==> src/rtl/vend_request_frontend.sv <==
// vend_request_frontend: coin/credit front-end that issues purchase requests and refunds
//
// Collects coin strobes into a credit of at most 15 units. A selection while
// collecting emits a one-cycle purchase request toward head_module; a cancel
// or an inactivity timeout emits a one-cycle refund of the held credit.
//
// Ports:
//   clk_i              system clock, rising edge
//   rst_ni             asynchronous active-low reset
//   coin_valid_i       one-cycle coin strobe
//   coin_value_i[2:0]  coin value 1..7 (0 is invalid and always rejected)
//   select_valid_i     one-cycle product selection strobe
//   select_product_i   product code sampled with select_valid_i
//   cancel_i           one-cycle refund request strobe
//   costumer_mode_o    one-cycle purchase request to head_module
//   product_o          product code of the last issued request
//   costumer_money_o   credit carried by the last issued request
//   credit_o           live accumulated credit
//   coin_reject_o      one-cycle pulse: the coin was not credited
//   refund_valid_o     one-cycle refund pulse
//   refund_amount_o    value of the last refund
module vend_request_frontend #(
    parameter int unsigned TIMEOUT_CYCLES = 200
) (
    input  logic       clk_i,
    input  logic       rst_ni,
    input  logic       coin_valid_i,
    input  logic [2:0] coin_value_i,
    input  logic       select_valid_i,
    input  logic [2:0] select_product_i,
    input  logic       cancel_i,
    output logic       costumer_mode_o,
    output logic [2:0] product_o,
    output logic [3:0] costumer_money_o,
    output logic [3:0] credit_o,
    output logic       coin_reject_o,
    output logic       refund_valid_o,
    output logic [3:0] refund_amount_o
);
    localparam logic [1:0] IDLE    = 2'd0;
    localparam logic [1:0] COLLECT = 2'd1;
    localparam logic [1:0] ISSUE   = 2'd2;
    localparam logic [1:0] REFUND  = 2'd3;

    logic [1:0]  state_q, state_d;
    logic [3:0]  credit_q, credit_d;
    logic [15:0] cnt_q, cnt_d;
    logic        mode_q, mode_d;
    logic [2:0]  product_q, product_d;
    logic [3:0]  money_q, money_d;
    logic        reject_q, reject_d;
    logic        refund_q, refund_d;
    logic [3:0]  ramt_q, ramt_d;

    logic        collect, timeout, win, open, accept;
    logic [4:0]  sum;

    always_comb begin
        collect   = state_q == COLLECT;
        timeout   = cnt_q == 16'(TIMEOUT_CYCLES - 1);
        // cancel, select and timeout only matter while collecting
        win       = collect && (cancel_i || select_valid_i || timeout);
        open      = state_q == IDLE || collect;
        // 5-bit sum so an overflowing coin is seen as > 15 rather than wrapping
        sum       = {1'b0, credit_q} + {2'b00, coin_value_i};
        accept    = coin_valid_i && coin_value_i != 3'd0 && sum <= 5'd15 && open && !win;
        mode_d    = collect && !cancel_i && select_valid_i;
        refund_d  = collect && (cancel_i || (!select_valid_i && timeout));
        state_d   = refund_d ? REFUND :
                    mode_d   ? ISSUE :
                    accept   ? COLLECT :
                    open     ? state_q : IDLE;
        credit_d  = win ? 4'd0 : accept ? sum[3:0] : credit_q;
        // a rejected coin does not restart the inactivity window
        cnt_d     = (collect && !win) ? (accept ? 16'd0 : cnt_q + 16'd1) : 16'd0;
        product_d = mode_d ? select_product_i : product_q;
        money_d   = mode_d ? credit_q : money_q;
        ramt_d    = refund_d ? credit_q : ramt_q;
        reject_d  = coin_valid_i && !accept;
    end

    always_ff @(posedge clk_i or negedge rst_ni) begin
        if (!rst_ni) begin
            state_q   <= IDLE;
            credit_q  <= 4'd0;
            cnt_q     <= 16'd0;
            mode_q    <= 1'b0;
            product_q <= 3'd0;
            money_q   <= 4'd0;
            reject_q  <= 1'b0;
            refund_q  <= 1'b0;
            ramt_q    <= 4'd0;
        end else begin
            state_q   <= state_d;
            credit_q  <= credit_d;
            cnt_q     <= cnt_d;
            mode_q    <= mode_d;
            product_q <= product_d;
            money_q   <= money_d;
            reject_q  <= reject_d;
            refund_q  <= refund_d;
            ramt_q    <= ramt_d;
        end
    end

    assign costumer_mode_o  = mode_q;
    assign product_o        = product_q;
    assign costumer_money_o = money_q;
    assign credit_o         = credit_q;
    assign coin_reject_o    = reject_q;
    assign refund_valid_o   = refund_q;
    assign refund_amount_o  = ramt_q;
endmodule

==> config.mk <==
export PLATFORM = asap7
export DESIGN_NAME = vend_request_frontend
export DESIGN_NICKNAME = d
export VERILOG_FILES = /design/src/rtl/vend_request_frontend.sv
export SDC_FILE = /design/constraint.sdc
export NUM_CORES = 1
export LEC_CHECK = 0
export BUFFER_PORTS_ARGS = -buffer_cell BUFx2_ASAP7_75t_R
export CORE_UTILIZATION = 57
export CORNER = BC
export CTS_CLUSTER_DIAMETER = 15
export DETAILED_ROUTE_END_ITERATION = 10
export HOLD_SLACK_MARGIN = 10.0
export PLACE_DENSITY = 0.8
export SETUP_SLACK_MARGIN = 20.0
export SLEW_MARGIN = 15
export SYNTH_ARGS = -nofsm -noshare
export SYNTH_HDL_FRONTEND = slang
export SYNTH_SLANG_ARGS = --single-unit
==> constraint.sdc <==
# times in ps, capacitances in fF
create_clock -name clk_i -period 290 [get_ports clk_i]
set_clock_uncertainty 15 [all_clocks]
set_input_delay 29 -clock clk_i [delete_from_list [all_inputs] [get_ports clk_i]]
set_output_delay 29 -clock clk_i [all_outputs]
set_load 5 [all_outputs]
# ---- Yosys cells after proc, flatten, opt, wreduce, memory -nomap -nowiden
# Index checks and enable logic that the tools add are counted.
dict set report op_classes {
  n_addsub 2
  n_lt_le_gt_ge 1
  n_eq_ne 3
  muxes 8
  n_reduce_logical 22
}
# operator n
set ops {}
lappend ops {{$mux 16} 2}
lappend ops {{$add 16x1->16 const B} 1}
lappend ops {{$eq 16x8->1 const B} 1}
lappend ops {{$logic_and 1x1->1} 11}
lappend ops {{$mux 2} 4}
lappend ops {{$mux 4} 2}
lappend ops {{$add 4x3->5} 1}
lappend ops {{$le 5x4->1 const B} 1}
lappend ops {{$logic_not 1->1} 4}
lappend ops {{$logic_or 1x1->1} 4}
lappend ops {{$ne 4x3->1 const B} 1}
lappend ops {{$reduce_bool 3->1} 1}
lappend ops {{$eq 2x1->1 const B} 1}
lappend ops {{$logic_not 2->1} 1}
lappend ops {{$reduce_bool 2->1} 1}
dict set report totals {
  regBits 36
  inputBits 11
  out_inout_bits 18
  wordCells 45
}

# ---- Logic depth before layout (Yosys ltp)
# Gate-level depths: netlist (run 1).
dict set report depth {
  depth_word 8
  depth_mapped 11
  ltp_nobuf 9
}

# ---- Least setup slack after synthesis (run 1)
# Ideal clock, no wire load.
dict set report synth_path {
  path_kind {flip-flop to flip-flop}
  from {reg credit_q[0], in the netlist credit_o[0]}
  to {reg cnt_q[13]}
  setup_ps 14.8
  arrival_ps 258.3
  required_ps 260.2
  slack_ps 1.9
  path_stages_with_launch 12
  path_buffers 2
  period_less_slack_ps 288.1
  path_cell_list {DFFASRHQNx1 INVx1 NAND2x1 FAx1 INVx1 FAx1 INVx1 OA211x2 BUFx2 NOR3x1 BUFx3 AND3x2}
}
dict set report synth_via {
  elab_chain_cells 7
}
# element line_no
set synth_lines {}
lappend synth_lines {{start: declaration} 46} ;# logic [3:0] credit_q, credit_d;
lappend synth_lines {{start signal: assignment} 95} ;# credit_q <= credit_d;
lappend synth_lines {{$add 4x3->5} 65} ;# sum = {1'b0, credit_q} + {2'b00, coin_value_i};
lappend synth_lines {{$le 5x4->1} 66} ;# accept = coin_valid_i && coin_value_i != 3'd0 && sum <= 5'd15 && open && !win;
lappend synth_lines {{$logic_and 1x1->1 (3 in a row)} 66}
lappend synth_lines {{$mux 16 (2 in a row)} 75} ;# cnt_d = (collect && !win) ? (accept ? 16'd0 : cnt_q + 16'd1) : 16'd0;
lappend synth_lines {{net cnt_d[13]} 47} ;# logic [15:0] cnt_q, cnt_d;
lappend synth_lines {{end signal: assignment} 96} ;# cnt_q <= cnt_d;
lappend synth_lines {{end: declaration} 47}
# The timed path passes the listed nets, and every way through them passes these cells.
# A chain may end at the register's enable or synchronous reset.

# ---- Final worst setup path (run 1)
# Same ends and word-level chain as after synthesis.

==> impl_metrics.csv, run 1 <==
group,metric,value,unit
outcome,outcome,"completed",
power,total_power,0.678,mW
grt,grt_overflow,0,
critical_path,worstSetupPathType,"flop to flop",
floorplan,ios,29,
synthesis,ys_seq_area_frac,0.493,
finish,syn2layout_area_growth,23.4,%
critical_path,path_max_fanout,15,
routing,via_per_inst,6.12,
critical_path,critPathMaxStageDelay,54,ps
sta,slew_headroom,0.606,
synthesis,synth_cell_type_count,32,
routing,drtIter0Drc,56,
hold_path,hold_path_class,"input port to asynchronous set/reset pin",
routing,drc,0,
sta,rsz0062_at_grt,"no",
sta,fmax,3860,MHz
placement,place_area,32.2,sq um
clocking,clk_path_buf_depth,2,
critical_path,critPathArrivalTime,269,ps
sta,fin_hold_ws,11.0,ps
finish,fin_cells,316,
critical_path,cp-end-kind,"flop",
finish,n_fill_cell,242,
sta,drv_slew,0,
sta,fin_crit_sh,0.893,
placement,placed_cells,291,
power,p_leak,15.0,nW
power,vdd_drop_max,3.85,mV
clocking,cts.reportedPaths.clkPinSlew,24,ps
clocking,cts_tree,"done",
critical_path,cpMaxStageDelayCell,"DFFASRHQNx1",
finish,drive_above_1_share,0.361,
clocking,cts.sinks,36,
grt,grt_pass1_wl,777,microns
sta,tns,0,ps
clocking,ctsResizeCount,0,
finish,final_util,0.731,
grt,grt_util_all_layers,0.0768,
clocking,h-tree-depth,2,
critical_path,startpoint_type,"flop",
critical_path,crit_start,"credit_o[0]",
finish,nets,278,
routing,drtPass1Iterations,3,
clocking,worstSkewPairLatency,38,ps
finish,antenna_cells,0,
clocking,cts-root-buf,"BUFx2",
synthesis,synthCells,186,
sta,setup_slack,31.2,ps
placement,io_buffers,28,
routing,antenna_left,0,
routing,drt_wl_total,462,microns
placement,post-place-ws,29.3,ps
routing,wl_per_cell,1.46,microns
synthesis,synthesis.area,27.7,sq um
power,power_density,19900,nW/um^2
sta,layout_min_cycle_time,259,ps
critical_path,path_cells,"INVx2 -> NAND2x1 -> FAx1 -> INVx1 -> FAx1 -> INVx1 -> OA211x2 -> NOR3x2 -> AND3x2",
floorplan,num_rows,25,
synthesis,synth_area_leader_cell,"DFFASRHQNx1",
grt,grt_pass1_vias,1809,
run,cap_violations,0,
floorplan,start_util,0.593,
placement,gp_congestion,0.504,
synthesis,ys_ff_latch,36,
routing,num_vias,1933,
clocking,cts_made_buffers,5,
synthesis,synth_warnings,1,
sta,worst_pin_slew,126,ps
floorplan,die_height,8.97,microns
critical_path,worst-path-buf-inv,3,
placement,dp_hpwl,329,microns
floorplan,dieArea,80.4,sq um
synthesis,synthTopCellsByArea,"DFFASRHQNx1 49%, INVx1 5.1%, OA21x2 4.4%, AND3x1 3.8%, NAND2x1 3.8%",
finish,fin_area,34.1,sq um
grt,grt_start_max_net_pins,37,
floorplan,core,46.7,sq um
critical_path,worstReg2RegStart,"credit_o[0]",
sta,final-hold-violation-count,0,
critical_path,cp_top_family,"simple AND/OR/NAND/NOR gates",
floorplan,chipWidth,8.97,microns
synthesis,avgSynthCellArea,0.149,sq um
critical_path,critPathRequiredTime,300,ps
synthesis,synth_top_area_frac,0.493,
sta,setup_viol,0,
==> cell usage after synthesis <==
master and instances:
NAND2x1 12, OR3x1 6, OA21x2 12, BUFx3 1
OR5x1 4, AND5x1 3, AND4x2 2, OR3x4 1
AOI211x1 5, NOR2x1 5, INVx1 32, DFFASRHQNx1 36
NOR3x1 3, OR4x1 1, AND4x1 2, AO21x1 4
XNOR2x2 1, AO31x2 2, AOI21x1 6, TIEHIx1 1
OR4x2 4, FAx1 2, AND2x2 8, BUFx2 6
AND3x2 3, OA211x2 2, AND3x1 12, OR2x2 4
XOR2x2 1, OAI21x1 3, BUFx6f 1, OR2x4 1
==> worst min-delay path: cells and delay by family <==
kind	cells	cell delay (ps)
buf+inv	3	65
==> placed cells by master (no fill, tap or decap), drive strengths merged, types with 2 or more instances in the layout <==
cell type  Yosys  routed
BUF            8      53
DFFASRHQN     36      36
TIEHI          1      36
INV           32      32
AND3          15      15
NAND2         12      12
OA21          12      12
AND2           8       8
OR3            7       7
AOI21          6       6
NOR2           5       5
AOI211         5       5
OR2            5       5
OR4            5       5
AO21           4       4
OR5            4       4
AND4           4       4
AND5           3       3
OAI21          3       3
NOR3           3       3
OA211          2       2
AO31           2       2
FA             2       2
==> state kept, by name, summed over array words and instances, names as in the netlist <==
signal / count
cnt_q: 16
costumer_money_o: 4
refund_amount_o: 4
refund_valid_o: 1
state_q: 2
credit_o: 4
product_o: 3
costumer_mode_o: 1
coin_reject_o: 1
==> final cells by class <==
| cell class | count | area [sq um] | area share |
|---|---|---|---|
| Sequential cell | 36 | 13.6 | 0.400 |
| Multi-Input combinational cell | 109 | 12.0 | 0.353 |
| Timing Repair Buffer | 45 | 3.31 | 0.0970 |
| Tie cell | 36 | 1.57 | 0.0462 |
| Tap cell | 50 | 1.46 | 0.0427 |
| Inverter | 32 | 1.41 | 0.0415 |
| Clock buffer | 8 | 0.685 | 0.0201 |
==> power breakdown <==
| group | switching, mW | internal (mW) | leakage (nW) |
|---|---|---|---|
| clock | 0.0593 | 0.0474 | 0.457 |
| sequential | 0.0353 | 0.214 | 3.90 |
| combinational | 0.187 | 0.136 | 10.7 |
| total | 0.281 | 0.397 | 15.0 |
==> routing by layer <==
metal / vias to the layer above / global-route usage / wire (microns)
M6: 0 / 0 / 0
M2: 1063 / 0.176 / 169
M7: - / 0 / 0
M3: 107 / 0.145 / 224
M1: 740 / - / -
M4: 23 / 0.0289 / 50
M5: 0 / 0.0280 / 17
==> kinds of logic (layout without fill, tap and decap cells) <==
group / after synthesis / in the layout / share of synthesized area
simple gates: 71 / 71 / 0.252
flops: 36 / 36 / 0.493
buf+inv: 40 / 85 / 0.0749
xor+xnor: 2 / 2 / 0.0116
compound gates: 34 / 34 / 0.152
fa+ha+maj: 2 / 2 / 0.0148
other cells: 1 / 36 / 0.00158
==> worst paths after layout <==
path / cells past startpoint / to / slack, ps
worst max-delay path: 9 / cnt_q[13] / 31
worst min-delay path: 3 / cnt_q[4] / 11
worst max register to register: 9 / cnt_q[13] / 31
worst min register to register: 1 / refund_amount_o[3] / 29
max in group asynchronous: 3 / refund_amount_o[2] / 217
min in group clk_i: 4 / credit_o[0] / 11
==> what timing repair did <==
| action | CTS | global route |
|---|---|---|
| hold buffers | 13 | 2 |
| endpoints found under the hold margin | 42 | 2 |
| endpoints found under the setup margin | 0 | 10 |
| setup buffers | 0 | 2 |
Note: power is estimated with default switching activity, not from simulation.
==> inputs of run 2 (changes only) <==
BUFFER_PORTS_ARGS = unset   (was -buffer_cell BUFx2_ASAP7_75t_R)
CORE_UTILIZATION = 60   (was 57)
DONT_BUFFER_PORTS = 1   (was unset)
PLACE_DENSITY = 0.78   (was 0.8)
clock period = 277 ps   (was 290 ps; I/O delays follow)
==> impl_metrics.csv, run 2 (same netlist as run 1, synthesis figures left out) <==
group,metric,value,unit
outcome,outcome,"completed",
sta,layout_min_cycle_time,254,ps
sta,rsz0062_at_grt,"yes",
grt,grt_start_max_net_pins,37,
floorplan,die_height,8.79,microns
routing,drtPass1Iterations,4,
routing,wl_m3,280,microns
power,p_leak,14.8,nW
placement,gp_congestion,0.519,
clocking,cts_tree,"done",
routing,num_vias,1976,
sta,worst_pin_slew,112,ps
finish,fin_area,33.5,sq um
clocking,cts_made_buffers,5,
clocking,h-tree-depth,2,
routing,drt_wl_total,524,microns
hold_path,hold_path_class,"input port to flop",
floorplan,start_util,0.632,
power,vdd_drop_max,3.78,mV
sta,fmax,3930,MHz
routing,drtIter0Drc,31,
sta,setup_viol,0,
routing,wl_m2,167,microns
sta,fin_crit_sh,0.918,
routing,wl_per_cell,1.74,microns
grt,grt_util_all_layers,0.0861,
grt,grt_pass1_vias,1795,
clocking,clk_path_buf_depth,2,
floorplan,chipWidth,8.79,microns
finish,largest_reg_flops,16,
finish,nets,266,
finish,mostFrequentLayoutCells,"36 x DFFASRHQNx1, 36 x TIEHIx1, 34 x BUFx2",
finish,antenna_cells,0,
finish,drive_above_1_share,0.331,
critical_path,critPathRequiredTime,292,ps
clocking,cts.sinks,36,
sta,drv_slew,0,
critical_path,path_max_fanout,11,
placement,place_area,30.2,sq um
routing,drc,0,
floorplan,core,43.7,sq um
clocking,cts-root-buf,"BUFx2",
routing,wl_m4,58,microns
critical_path,startpoint_type,"flop",
critical_path,critPathArrivalTime,269,ps
floorplan,dieArea,77.2,sq um
clocking,cts.reportedPaths.clkPinSlew,26,ps
sta,tns,0,ps
placement,dp_hpwl,358,microns
clocking,worstSkewPairLatency,39,ps
sta,slew_headroom,0.649,
routing,antenna_left,0,
finish,largest-register,"cnt_q",
critical_path,cp-end-kind,"flop",
routing,via_per_inst,6.54,
grt,grt_overflow,0,
routing,highest_layer,"M5",
power,power_density,21200,nW/um^2
finish,syn2layout_area_growth,21.1,%
grt,grt_pass1_wl,836,microns
critical_path,worstSetupPathType,"flop to flop",
run,cap_violations,0,
sta,final-hold-violation-count,0,
floorplan,ios,29,
placement,io_buffers,0,
floorplan,num_rows,24,
==> run 2: path summary, 6_finish.rpt <==
path                                   from             endpoint  slack, ps  depth (start not counted)
min in group asynchronous            rst_ni  costumer_money_o[2]         11                          3
worst max register to register  credit_o[0]          credit_o[0]         23                         11
worst min register to register  credit_o[3]   refund_amount_o[3]         27                          1
worst min-delay path               cancel_i   refund_amount_o[1]         11                          4
worst max-delay path            credit_o[0]          credit_o[0]         23                         11
max in group asynchronous            rst_ni            cnt_q[11]        210                          3
==> run 2: metrics by stage <==
stage	cells	total power, mW	hold WS [ps]	util	setup slack [ps]
final	302	0.708	10.6	0.766	22.8
after global routing	302	0.729	10.0	0.766	16.4
after CTS	301	0.703	10.5	0.759	22.5
after detailed placement	263	0.543	-3.50	0.691	24.3
after global placement	263	0.539	-3.55	0.691	30.2
after floorplan	221	0.521	-4.20	-	14.7
==> run 2: report_power, final <==
group          total, mW  leakage (nW)  switching (mW)  internal [mW]
clock network      0.124         0.560          0.0705         0.0531
registers          0.259          3.90          0.0344          0.224
logic              0.326          10.3           0.202          0.125
total              0.708          14.8           0.306          0.402
==> run 2: layout make-up <==
class	count	area, sq um
fill	217	10.2
multi-input combinational	110	12.3
timing repair buffer	32	2.38
clock inverter	2	0.160
tie	36	1.57
clock buffer	6	0.598
sequential	36	13.6
inverter	32	1.41
tap	48	1.40
==> run 2: critical path, cell delays in order, from the launching register on <==
cell and delay [ps]:
DFFASRHQNx1 50, INVx2 10, NAND2x1 9, FAx1 17, INVx1 14, FAx1 22
INVx1 9, OA211x2 41, AOI21x1 13, BUFx2 15, OA21x2 15, BUFx2 12
==> run 2: metal layers <==
metal | track usage | vias to the layer above
M1 | - | 717
M5 | 0.0325 | 0
M3 | 0.183 | 130
M7 | 0 | -
M2 | 0.169 | 1108
M6 | 0 | 0
M4 | 0.0359 | 21
==> run 2: timing repair <==
action                                 4_1_cts  5_1_grt
gates resized for setup                      0        1
setup buffers                                1        0
gates cloned                                 0        1
endpoints found under the hold margin       56        0
hold buffers                                29        0
pin swaps                                    0        1
setup endpoints to repair                    3       13
==> inputs of run 3 (changes only) <==
--- a/constraint.sdc
+++ b/constraint.sdc
@@ -5,2 +5,2 @@
 set_output_delay 27.7 -clock clk_i [all_outputs]
-set_load 5 [all_outputs]
+set_load 1 [all_outputs]
==> impl_metrics.csv, run 3 (same netlist as run 1, synthesis figures left out) <==
group,metric,value,unit
grt,m4_usage,0.0295,
floorplan,chipWidth,8.79,microns
finish,drive_above_1_share,0.320,
floorplan,ios,29,
grt,grt_overflow,0,
placement,placed_cells,262,
power,vdd_drop_max,3.93,mV
clocking,cts_made_buffers,5,
grt,globalRoutem3Util,0.172,
clocking,ctsResizeCount,0,
grt,grt_util_all_layers,0.0809,
clocking,cts.reportedPaths.clkPinSlew,24,ps
finish,antenna_cells,0,
routing,via_per_inst,6.57,
critical_path,r2r_setup_slack,30,ps
placement,dp_hpwl,348,microns
power,power_density,19700,nW/um^2
routing,antenna_left,0,
routing,drt_wl_total,492,microns
floorplan,start_util,0.632,
clocking,clk_path_buf_depth,2,
floorplan,num_rows,24,
routing,num_vias,1958,
grt,grt_start_max_net_pins,37,
sta,fin_hold_ws,11.1,ps
sta,slew_headroom,0.625,
grt,busiest_layer,"M3",
routing,wl_m3,261,microns
critical_path,crit_end,"cnt_q[14]",
finish,syn2layout_area_growth,20.1,%
routing,drtIter0Drc,29,
grt,grtUsagem2,0.167,
power,p_leak,14.7,nW
finish,fin_cells,298,
critical_path,path_cells,"INVx2 -> NAND2x1 -> FAx1 -> INVx1 -> FAx1 -> INVx1 -> OA211x2 -> NOR3x2 -> AND3x2",
placement,gp_congestion,0.528,
routing,drc,0,
run,cap_violations,0,
clocking,cts_tree,"done",
critical_path,worstReg2RegStart,"credit_o[0]",
clocking,h-tree-depth,2,
sta,setup_viol,0,
critical_path,critPathRequiredTime,288,ps
critical_path,worstSetupPathType,"flop to flop",
routing,drtPass1Iterations,2,
critical_path,critPathArrivalTime,258,ps
finish,largest-register,"cnt_q",
sta,fmax,4050,MHz
clocking,worstSkewPairLatency,39,ps
critical_path,cpMaxStageDelayCell,"DFFASRHQNx1",
clocking,cts.sinks,36,
sta,fin_crit_sh,0.891,
grt,grt_pass1_wl,816,microns
hold_path,hold_path_class,"input port to flop",
finish,largest_reg_flops,16,
outcome,outcome,"completed",
floorplan,die_height,8.79,microns
placement,io_buffers,0,
finish,mostFrequentLayoutCells,"36 x DFFASRHQNx1, 36 x TIEHIx1, 32 x BUFx2",
sta,drv_slew,0,
sta,tns,0,ps
grt,grt_pass1_vias,1803,
critical_path,r2r_end,"cnt_q[14]",
sta,worst_pin_slew,120,ps
critical_path,cp-end-kind,"flop",
critical_path,path_max_fanout,15,
floorplan,core,43.7,sq um
routing,wl_m2,160,microns
clocking,cts-root-buf,"BUFx2",
routing,wl_per_cell,1.65,microns
floorplan,dieArea,77.2,sq um
critical_path,crit_start,"credit_o[0]",
critical_path,r2r_cells,9,
finish,nets,262,
sta,final-hold-violation-count,0,
critical_path,critPathMaxStageDelay,54,ps
routing,wl_m4,53,microns
sta,layout_min_cycle_time,247,ps
critical_path,startpoint_type,"flop",
sta,rsz0062_at_grt,"no",
run 3: layout make-up:
class / instances / area [sq um]
clock buffers: 8 / 1.01
fillers: 218 / 10.5
flip-flops and latches: 36 / 13.6
inverters: 32 / 1.41
well taps: 48 / 1.40
tie cells: 36 / 1.57
multi-input cells: 109 / 12.0
repair buffers: 29 / 2.14
run 3: timing repair:
| action | 4_1_cts | 5_1_grt |
|---|---|---|
| hold endpoints to repair | 56 | 0 |
| setup buffers | 0 | 1 |
| endpoints found under the setup margin | 0 | 4 |
| hold buffers | 27 | 0 |
run 3: per-stage QoR:
step,util,setup slack (ps),instance area [sq um],total power [mW]
finish,0.759,30.3,33.2,0.653
global placement,0.689,30.7,30.2,0.468
global route,0.759,23.9,33.2,0.675
detailed placement,0.689,28.3,30.2,0.472
floorplan,-,21.0,29.4,0.453
CTS,0.757,25.0,33.1,0.651
run 3: where the power goes:
part	switching (mW)	internal, mW
Sequential	0.0373	0.224
Combinational	0.125	0.112
Clock	0.0648	0.0891
run 3: critical path: cells and delay by family, from the launching register on:
kind	cells	cell delay (ps)
adder cells (fa/ha/maj)	2	37
buffers and inverters	3	35
flip-flops	1	54
AO/OA/AOI/OAI	1	29
AND/OR/NAND/NOR	3	62
run 3: metal layers:
layer,up-vias,part of all wire
M7,-,0
M6,0,0
M5,0,0.033
M4,20,0.11
M3,145,0.53
M2,1085,0.33
M1,708,-
run 3: how the worst min path moves through the flow:
stage	endpoint	slack, ps	start	cells after the start
after floorplan	cnt_q[0]	-4	rst_ni	0
after global placement	product_o[1]	-4	rst_ni	0
after detailed placement	costumer_money_o[2]	-3	rst_ni	0
after CTS	refund_amount_o[1]	11	cancel_i	4
after global routing	refund_amount_o[1]	11	cancel_i	4
final	refund_amount_o[3]	11	cancel_i	4
